File: src/rtl/seg_scan_ctrl.sv
`default_nettype none
// ============================================================================
// Module   : seg_scan_ctrl
// Purpose  : Multiplexed common-anode seven-segment scanner with hex decode,
//            frame-synchronous double buffering, 16-level PWM brightness,
//            per-digit blank / decimal-point masks and a frame strobe.
// Revision : 1.0  initial release
// ----------------------------------------------------------------------------
// Parameters
//   NUM_DIGITS   digits scanned (2..16)
//   REFRESH_DIV  clk cycles per digit slot (>=2)
// Ports
//   clk           system clock
//   rst           synchronous active-high reset
//   i_value       hex nibbles, digit i = i_value[4i+3:4i], digit 0 rightmost
//   i_load        1-cycle strobe capturing value / blank mask / dp mask
//   i_blank_mask  1 = digit dark
//   i_dp_mask     1 = decimal point lit on that digit
//   i_brightness  PWM duty, digit lit while pwm counter <= brightness
//   o_seg         {g,f,e,d,c,b,a}, active-low
//   o_dp          decimal point, active-low
//   o_an          anodes, active-low, at most one low
//   o_pending     captured data not yet on display
//   o_frame_done  1-cycle pulse when the digit index wraps to 0
// Build option
//   LEADING_ZERO_BLANK_EN : suppress zero digits above the most significant
//                           non-zero nibble (digit 0 and dp digits excepted)
// ============================================================================
module seg_scan_ctrl #(
  parameter int NUM_DIGITS  = 8,
  parameter int REFRESH_DIV = 100000
) (
  input  logic                    clk,
  input  logic                    rst,
  input  logic [4*NUM_DIGITS-1:0] i_value,
  input  logic                    i_load,
  input  logic [NUM_DIGITS-1:0]   i_blank_mask,
  input  logic [NUM_DIGITS-1:0]   i_dp_mask,
  input  logic [3:0]              i_brightness,
  output logic [6:0]              o_seg,
  output logic                    o_dp,
  output logic [NUM_DIGITS-1:0]   o_an,
  output logic                    o_pending,
  output logic                    o_frame_done
);

  localparam int IDX_W = $clog2(NUM_DIGITS);
  localparam int DIV_W = $clog2(REFRESH_DIV);
  localparam logic [IDX_W-1:0] c_IDX_LAST = IDX_W'(NUM_DIGITS - 1);
  localparam logic [DIV_W-1:0] c_DIV_LAST = DIV_W'(REFRESH_DIV - 1);

  typedef enum logic [0:0] {
    ST_BLANK = 1'b0,
    ST_SCAN  = 1'b1
  } state_t;

  state_t                  r_state;
  state_t                  w_state_nxt;
  logic                    w_start;
  logic                    w_slot_end;
  logic                    w_wrap;

  logic [DIV_W-1:0]        r_div_cnt;
  logic [IDX_W-1:0]        r_idx;
  logic [3:0]              r_pwm_cnt;

  logic [4*NUM_DIGITS-1:0] r_shadow_val;
  logic [NUM_DIGITS-1:0]   r_shadow_blank;
  logic [NUM_DIGITS-1:0]   r_shadow_dp;
  logic [4*NUM_DIGITS-1:0] r_pend_val;
  logic [NUM_DIGITS-1:0]   r_pend_blank;
  logic [NUM_DIGITS-1:0]   r_pend_dp;
  logic                    r_pending;

  logic [NUM_DIGITS-1:0]   w_blank_eff;
  logic [3:0]              w_nib;
  logic                    w_dig_blank;
  logic                    w_dig_dp;
  logic                    w_on;

  logic [6:0]              r_seg;
  logic                    r_dp;
  logic [NUM_DIGITS-1:0]   r_an;
  logic                    r_frame_done;

  function automatic logic [6:0] f_hex(input logic [3:0] n);
    case (n)
      4'h0: f_hex = 7'b1000000;
      4'h1: f_hex = 7'b1111001;
      4'h2: f_hex = 7'b0100100;
      4'h3: f_hex = 7'b0110000;
      4'h4: f_hex = 7'b0011001;
      4'h5: f_hex = 7'b0010010;
      4'h6: f_hex = 7'b0000010;
      4'h7: f_hex = 7'b1111000;
      4'h8: f_hex = 7'b0000000;
      4'h9: f_hex = 7'b0010000;
      4'hA: f_hex = 7'b0001000;
      4'hB: f_hex = 7'b0000011;
      4'hC: f_hex = 7'b1000110;
      4'hD: f_hex = 7'b0100001;
      4'hE: f_hex = 7'b0000110;
      default: f_hex = 7'b0001110;
    endcase
  endfunction

  // ---------------------------------------------------------------- FSM
  always_ff @(posedge clk) begin
    if (rst) r_state <= ST_BLANK;
    else     r_state <= w_state_nxt;
  end

  // BLANK is only left by the first load; SCAN is only left by reset.
  always_comb begin
    w_state_nxt = r_state;
    w_start     = 1'b0;
    w_slot_end  = 1'b0;
    w_wrap      = 1'b0;
    case (r_state)
      ST_BLANK: begin
        if (i_load) begin
          w_state_nxt = ST_SCAN;
          w_start     = 1'b1;
        end
      end
      ST_SCAN: begin
        w_slot_end = (r_div_cnt == c_DIV_LAST);
        w_wrap     = w_slot_end && (r_idx == c_IDX_LAST);
      end
      default: w_state_nxt = ST_BLANK;
    endcase
  end

  // ---------------------------------------------------------- counters
  always_ff @(posedge clk) begin
    if (rst) begin
      r_div_cnt <= '0;
      r_idx     <= '0;
      r_pwm_cnt <= 4'd0;
    end else begin
      r_pwm_cnt <= r_pwm_cnt + 4'd1;
      if (w_start) begin
        r_div_cnt <= '0;
        r_idx     <= '0;
      end else if (r_state == ST_SCAN) begin
        if (w_slot_end) begin
          r_div_cnt <= '0;
          r_idx     <= w_wrap ? '0 : r_idx + IDX_W'(1);
        end else begin
          r_div_cnt <= r_div_cnt + DIV_W'(1);
        end
      end
    end
  end

  // ------------------------------------------------- double buffering
  // The shadow copy drives the display; new data waits in the pending
  // copy until the frame wraps so a frame is never torn. A load landing on
  // the wrap cycle itself refills pending while the older data is applied.
  always_ff @(posedge clk) begin
    if (rst) begin
      r_shadow_val   <= '0;
      r_shadow_blank <= '0;
      r_shadow_dp    <= '0;
      r_pend_val     <= '0;
      r_pend_blank   <= '0;
      r_pend_dp      <= '0;
      r_pending      <= 1'b0;
    end else begin
      if (w_start) begin
        r_shadow_val   <= i_value;
        r_shadow_blank <= i_blank_mask;
        r_shadow_dp    <= i_dp_mask;
      end else if (w_wrap && r_pending) begin
        r_shadow_val   <= r_pend_val;
        r_shadow_blank <= r_pend_blank;
        r_shadow_dp    <= r_pend_dp;
      end

      if ((r_state == ST_SCAN) && i_load) begin
        r_pend_val   <= i_value;
        r_pend_blank <= i_blank_mask;
        r_pend_dp    <= i_dp_mask;
        r_pending    <= 1'b1;
      end else if (w_wrap) begin
        r_pending    <= 1'b0;
      end
    end
  end

  // ----------------------------------------------------- blank masking
`ifdef LEADING_ZERO_BLANK_EN
  logic [NUM_DIGITS-1:0] w_lz;
  logic                  w_lz_keep;

  // Walk down from the top digit; once a non-zero nibble or a lit decimal
  // point is seen, that digit and everything below it stays visible.
  always_comb begin
    w_lz      = '0;
    w_lz_keep = 1'b0;
    for (int i = NUM_DIGITS - 1; i > 0; i--) begin
      if ((r_shadow_val[4*i +: 4] != 4'h0) || r_shadow_dp[i]) w_lz_keep = 1'b1;
      w_lz[i] = ~w_lz_keep;
    end
  end

  assign w_blank_eff = r_shadow_blank | w_lz;
`else
  assign w_blank_eff = r_shadow_blank;
`endif

  // ------------------------------------------------- current digit mux
  always_comb begin
    w_nib       = 4'h0;
    w_dig_blank = 1'b0;
    w_dig_dp    = 1'b0;
    for (int i = 0; i < NUM_DIGITS; i++) begin
      if (r_idx == IDX_W'(i)) begin
        w_nib       = r_shadow_val[4*i +: 4];
        w_dig_blank = w_blank_eff[i];
        w_dig_dp    = r_shadow_dp[i];
      end
    end
  end

  assign w_on = (r_state == ST_SCAN) && !w_dig_blank && (r_pwm_cnt <= i_brightness);

  // --------------------------------------------------- output register
  always_ff @(posedge clk) begin
    if (rst) begin
      r_seg        <= 7'h7F;
      r_dp         <= 1'b1;
      r_an         <= '1;
      r_frame_done <= 1'b0;
    end else begin
      r_frame_done <= w_wrap;
      if (w_on) begin
        r_an  <= ~(NUM_DIGITS'(1) << r_idx);
        r_seg <= f_hex(w_nib);
        r_dp  <= ~w_dig_dp;
      end else begin
        r_an  <= '1;
        r_seg <= 7'h7F;
        r_dp  <= 1'b1;
      end
    end
  end

  assign o_seg        = r_seg;
  assign o_dp         = r_dp;
  assign o_an         = r_an;
  assign o_pending    = r_pending;
  assign o_frame_done = r_frame_done;

endmodule
`default_nettype wire
File: config.mk
export PLATFORM = ihp-sg13g2
export DESIGN_NAME = seg_scan_ctrl
export DESIGN_NICKNAME = d
export VERILOG_FILES = /design/src/rtl/seg_scan_ctrl.sv
export SDC_FILE = /design/constraint.sdc
export NUM_CORES = 1
export LEC_CHECK = 0
export ABC_AREA = 1
export BUFFER_PORTS_ARGS = -buffer_cell sg13g2_buf_2
export CELL_PAD_IN_SITES_DETAIL_PLACEMENT = 0
export CELL_PAD_IN_SITES_GLOBAL_PLACEMENT = 2
export CORE_ASPECT_RATIO = 1.1
export CORE_MARGIN = 20
export CORE_UTILIZATION = 42
export DETAILED_ROUTE_END_ITERATION = 16
export PLACE_DENSITY_LB_ADDON = 0.1
export SYNTH_ARGS = -nofsm -noshare
export SYNTH_HDL_FRONTEND = slang
export SYNTH_SLANG_ARGS = --single-unit
File: constraint.sdc
create_clock -name clk -period 3.5 [get_ports clk]
set_input_delay 0.175 -clock clk [delete_from_list [all_inputs] [get_ports clk]]
set_output_delay 0.175 -clock clk [all_outputs]
set_load 0.02 [all_outputs]
==> results by group, run 1 <==
Run status
  • Status: finished with violations
  • Failing checks: max-fanout violations

Setup path
  • Crit Path Max Fanout: 8
  • Crit end category: register
  • Critical Path AT: ~2.3 ns
  • Critical Path RT: about 3.7 ns
  • CP startpoint kind: register
  • CP Class: reg -> reg

Synth
  • Yosys cell types: 29
  • Seq/Total Area, Yosys: approximately half
  • Mapped cell area: 13,200 um2
  • Mean Syn Cell Area: 14.7 um2
  • Number of synthesized register bits: 139
  • Post-Synthesis Cells: 898
  • Synth Flop Type: dfrbpq_1
  • Synth warnings: 1

Die
  • Die height: between 200 and 250 um
  • Tap Cells: 0
  • Core footprint: 30,600 um2
  • Die area: 47,200 um2
  • Site Rows: 48
  • Initial Utilization: around 43%
  • I/O pins: 73
  • Die width: 209 um

Clock tree
  • Post-CTS Setup Bufs: 0
  • Clk sinks: 139
  • CTS tree: done
  • Clk buf depth: 3
  • H-tree depth: 5
  • CTS Hold Buffers Added: 28
  • CTS Root Cell: buf_8
  • CTS buffer count: 49
  • CTS-repair resized insts: 0
  • Worst skew pair latency: 0.37 ns
  • Clock-pin slew on the worst setup and hold paths: 0.03 ns

Global route
  • Largest net degree at the start of global routing: 17
  • Overflow after GRT: 0
  • Vias in the first global route: just under 7,000
  • Initial antenna violation count: 0
  • First-pass GRT wire length: 41,600 um
  • Total track usage: roughly 7.5%

Timing
  • Max Slew Vio Count: 0
  • RSZ-0062 raised after global routing: false
  • Final period util: 58.4%
  • Layout Skew: 0.00617 ns
  • Setup TNS: 0 ns
  • Worst setup margin: 1.45 ns
  • Worst slew pin tran: 0.339 ns
  • F_max: 0.489 GHz
  • Rel. slew slack: 86.5%
  • Min cycle time layout: 2.05 ns
  • Final Setup Violations: 0
  • Max-fanout violation count: 1
  • Final hold violations: 0

Detailed routing
  • Antenna-violating nets left: 0
  • DRC: 0
  • Total iterations of the first detailed-routing run: 4
  • DR vias: 6,390
  • Iteration-0 DRC count of the detailed router: between 200 and 250
  • Post-DR wirelength/cell: 21.4 um
  • Final WL: 26,000 um
  • Vias per cell: 5.26

Run
  • Max Cap Viol: 0

Power and ir drop
  • Static Leak: 941 nW
  • PD cells: 264 nW/um2
  • VDD IR max: 5.07 mV

Cells and area
  • ANT cells: 0
  • Layout Nets: 1,260
  • Area growth syn-to-layout: 27.6%
  • Fraction of layout cells with a size suffix above 1: 13.3%

Placement
  • Port-buffer cells: 72
  • Post-detail-place hpwl: 20,300 um
  • GP Congestion: 0.509
  • DP Worst Slack: 1.44 ns

Worst hold path
  • Hold Crit Class: in -> reg
layer usage:
| metal | wire length (um) | track usage (%) | up-vias |
|---|---|---|---|
| Metal1 | - | - | 3547 |
| Metal2 | 12700 | 17.3 | 2782 |
| Metal3 | 12800 | 13.2 | 59 |
| Metal4 | 459 | 0 | 2 |
| Metal5 | 4 | 0 | - |
critical path, stage by stage, from the launching register on:
cell      delay (ns)
dfrbpq_1        0.23
nand2_1         0.12
nor3_1          0.11
nand2_1         0.08
nor3_2          0.10
nand3_1         0.24
nand2_2         0.07
buf_1           0.15
buf_1           0.19
buf_1           0.22
buf_1           0.24
nand2_2         0.08
a21oi_1         0.08
cells in the mapped netlist (all sizes together) (3+ instances only):
library cell / number / share of area, %
nor2b: 18 / 1.3
buf: 56 / 4.4
nor3: 30 / 2.3
nand3: 64 / 4.4
inv: 97 / 4.0
nor2: 116 / 6.6
o21ai: 66 / 4.5
dfrbpq: 139 / 52
nand2b: 22 / 1.5
nand4: 3 / 0.25
a22oi: 9 / 0.74
a21oi: 158 / 11
nand2: 114 / 6.8
cell type report:
| type | instances | area [um2] |
|---|---|---|
| repair buffers | 174 | 1660 |
| fillers | 1773 | 13700 |
| flip-flops and latches | 139 | 6810 |
| multi-input cells | 605 | 5270 |
| clock buffers | 49 | 1500 |
| tie cells | 139 | 1010 |
| clock inverters | 11 | 59.9 |
| inverters | 97 | 533 |
metrics by stage:
| stage | cells | hold WS (ns) | instance area (um2) | total power [mW] | util [%] |
|---|---|---|---|---|---|
| floorplan | 1036 | 0.257 | 14200 | 2.41 | - |
| global placement | 1125 | 0.279 | 14800 | 2.50 | 48.4 |
| detailed placement | 1125 | 0.283 | 14800 | 2.50 | 48.4 |
| CTS | 1213 | 0.0000254 | 16800 | 4.47 | 55.0 |
| global route | 1214 | 0.000558 | 16800 | 4.58 | 55.1 |
| finish | 1214 | 0.00820 | 16800 | 4.44 | 55.1 |
path summary, 6_finish.rpt:
| path | slack (ns) | to | depth (start not counted) | startpoint |
|---|---|---|---|---|
| min reg2reg | 0.29 | r_pwm_cnt[3] | 1 | r_pwm_cnt[3] |
| max | 1.45 | r_shadow_val[18] | 12 | r_state |
| min | 0.008 | r_pend_blank[7] | 3 | i_blank_mask[7] |
| max reg2reg | 1.45 | r_shadow_val[18] | 12 | r_state |
where the power goes:
| part | internal, mW | switching [mW] |
|---|---|---|
| logic | 0.102 | 0.155 |
| clock network | 1.36 | 0.575 |
| registers | 2.22 | 0.0241 |
| total | 3.68 | 0.755 |
cell usage in the layout, fill, tap and decap left out, types with 16 or more instances in the layout:
cell type / instances
nand2_1: 96
a21oi_1: 153
nor2_1: 107
nor3_1: 26
buf_16: 16
nor2b_1: 17
buf_1: 73
tiehi: 139
nand2b_1: 22
dfrbpq_1: 139
dlygate4sd3_1: 29
nand2_2: 18
nand3_1: 64
buf_2: 72
o21ai_1: 66
inv_1: 105
buf_8: 33
flip-flops by register name (all words and copies together), names as in the netlist:
register	flops
r_pend_blank	8
r_shadow_dp	8
r_state	1
r_pwm_cnt	4
o_pending	1
r_pend_dp	8
r_pend_val	32
r_shadow_blank	8
o_seg	7
o_dp	1
o_frame_done	1
r_div_cnt	17
o_an	8
r_shadow_val	32
r_idx	3
cell families (layout without fill, tap and decap cells):
group	Yosys count	count (layout)	synth area share, %
flip-flops	139	139	51.6
AND/OR/NAND/NOR	370	370	23.4
buffers and inverters	153	331	8.40
AO/OA/AOI/OAI	235	235	16.6
other	1	139	0.0550
Note: power is estimated with default switching activity, not from simulation.
==> inputs of run 2 (changes only) <==
--- a/config.mk
+++ b/config.mk
@@ -11,7 +11,7 @@
 export CELL_PAD_IN_SITES_GLOBAL_PLACEMENT = 2
 export CORE_ASPECT_RATIO = 1.1
 export CORE_MARGIN = 20
-export CORE_UTILIZATION = 42
+export CORE_UTILIZATION = 39
 export DETAILED_ROUTE_END_ITERATION = 16
 export PLACE_DENSITY_LB_ADDON = 0.1
 export SYNTH_ARGS = -nofsm -noshare
==> constraint.sdc (replaced) <==
create_clock -name clk -period 2.07 [get_ports clk]
set_input_delay 0.1035 -clock clk [delete_from_list [all_inputs] [get_ports clk]]
set_output_delay 0.1035 -clock clk [all_outputs]
set_load 0.02 [all_outputs]
==> results by group, run 2 (synthesis gave the netlist of run 1 again) <==
Run status
  • Status: finished with violations
  • Failing checks: max-fanout violations

Setup path
  • Crit path cell chain: nand2_1 > nor3_1 > nand2_1 > nor3_2 > nand3_1 > nand2_2 > buf_8 > buf_1 > nand2_2 > a21oi_1
  • Crit end category: register
  • CP max stage cell: dfrbpq_1
  • CP top delay family: simple AND/OR/NAND/NOR gates
  • Critical Path AT: 1.78 ns
  • Buf+Inv Stages, Crit Path: 2
  • CP Class: reg -> reg
  • Crit Path Max Fanout: 8
  • Critical Path RT: roughly 2.3 ns
  • CP startpoint kind: register
  • Max incr delay on CP: roughly 0.22 ns

Cells and area
  • Area growth syn-to-layout: 30.7%
  • Commonest non-fill, non-tap cell in the layout: a21oi_1
  • Final Util: 52.2%
  • Fin cells: 1,241
  • Design area: 17,200 um2
  • Fillers: 1,975
  • Fraction of layout cells with a size suffix above 1: 13.2%
  • Largest registers: r_pend_val (32), r_shadow_val (32), r_div_cnt (17)
  • Layout Nets: 1,287
  • Most frequent cells in the layout: a21oi_1 (153), dfrbpq_1 (139), tiehi (139), nor2_1 (107), inv_1 (105)
  • Area of the multi-input gates: 5270 um2
  • ANT cells: 0
  • Reg area: 6810 um2

Die
  • Die height: 233 um
  • I/O pins: 73
  • Core footprint: 33,000 um2
  • Die area: 50,200 um2
  • Initial Utilization: 39.9%
  • Die width: 215 um
  • Site Rows: 50
  • Tap Cells: 0

Timing
  • Final period util: 74.6%
  • Rel. slew slack: 87.6%
  • Final Setup Violations: 0
  • Worst slew pin tran: 0.312 ns
  • Worst setup margin: around 0.53 ns
  • Min cycle time layout: 1.54 ns
  • Max Slew Vio Count: 0
  • Final hold violations: 0
  • Hold slack final: ~0.15 ns
  • RSZ-0062 raised after global routing: false
  • Setup TNS: 0 ns
  • Max-fanout violation count: 1
  • F_max: 0.648 GHz
  • Layout Skew: 0.00762 ns

Placement
  • GP Congestion: between 0.5 and 0.6
  • Post-detail-place hpwl: 21,000 um
  • DP Area: approximately 15,000 um2
  • DP Worst Slack: around 0.53 ns
  • Port-buffer cells: between 70 and 80
  • Placed Instances: ~1,100

Detailed routing
  • Post-DR wirelength/cell: 21.5 um
  • Total iterations of the first detailed-routing run: 6
  • Final WL: 26,700 um
  • Vias per cell: 5.19
  • DR vias: 6,442
  • Antenna-violating nets left: 0
  • Iteration-0 DRC count of the detailed router: 212
  • DRC: 0

Global route
  • Vias in the first global route: 7,007
  • Total track usage: 7.34%
  • Overflow after GRT: 0
  • Initial antenna violation count: 0
  • Largest net degree at the start of global routing: 17
  • First-pass GRT wire length: 42,800 um

Clock tree
  • CTS-repair resized insts: 0
  • CTS buffer count: 49
  • Clk sinks: 139
  • Clock-pin slew on the worst setup and hold paths: 0.03 ns
  • Clk buf depth: 3
  • CTS Root Cell: buf_8
  • Worst skew pair latency: 0.37 ns
  • H-tree depth: 5
  • CTS tree: done

Power and ir drop
  • Total power: 7.53 mW
  • Static Leak: ~1100 nW
  • PD cells: roughly 440 nW/um2
  • VDD IR max: approximately 5.5 mV

Run
  • Max Cap Viol: 0

Worst hold path
  • Hold Crit Class: in -> reg
run 2: cell types whose count changed in the layout (fill, tap and decap cells not counted):
cell / previous run / this run
buf_8: 33 / 34
dlygate4sd3_1: 29 / 50
buf_2: 72 / 74
buf_1: 73 / 76
run 2: final timing paths:
check / end / start / cells after the start / slack (ns)
worst max-delay path: r_shadow_val[20] / r_state / 10 / 0.53
worst min-delay path: o_seg[5] / i_brightness[3] / 5 / 0.15
worst max register to register: r_shadow_val[20] / r_state / 10 / 0.53
worst min register to register: r_pend_dp[2] / r_pend_dp[2] / 2 / 0.29
run 2: routing by layer:
metal   routed length (um)  GRT usage (%)
Metal2               13100           16.0
Metal5                   0              0
Metal4                 284         0.0522
Metal3               13300           13.4
run 2: layout make-up:
| type | count | share of cell area, % |
|---|---|---|
| Sequential cell | 139 | 39.5 |
| Inverter | 97 | 3.09 |
| Multi-Input combinational cell | 605 | 30.5 |
| Clock inverter | 11 | 0.347 |
| Clock buffer | 49 | 8.72 |
| Tie cell | 139 | 5.85 |
| Timing Repair Buffer | 201 | 12.0 |
run 2: what timing repair did:
action                                 CTS  global route
hold buffers                            50             0
setup buffers                            0             0
endpoints found under the hold margin   52             0
run 2: worst reg2reg max path, delay by kind of cell (launching register included):
| family | cells | stage delay [ns] |
|---|---|---|
| AO/OA/AOI/OAI | 1 | 0.07 |
| buffers and inverters | 2 | 0.32 |
| flip-flops | 1 | 0.22 |
| AND/OR/NAND/NOR | 7 | 0.80 |
run 2: report_power, final:
group	internal (mW)	switching (mW)	total (mW)
registers	3.75	0.0418	3.79
clock network	2.30	0.973	3.28
logic	0.198	0.264	0.462
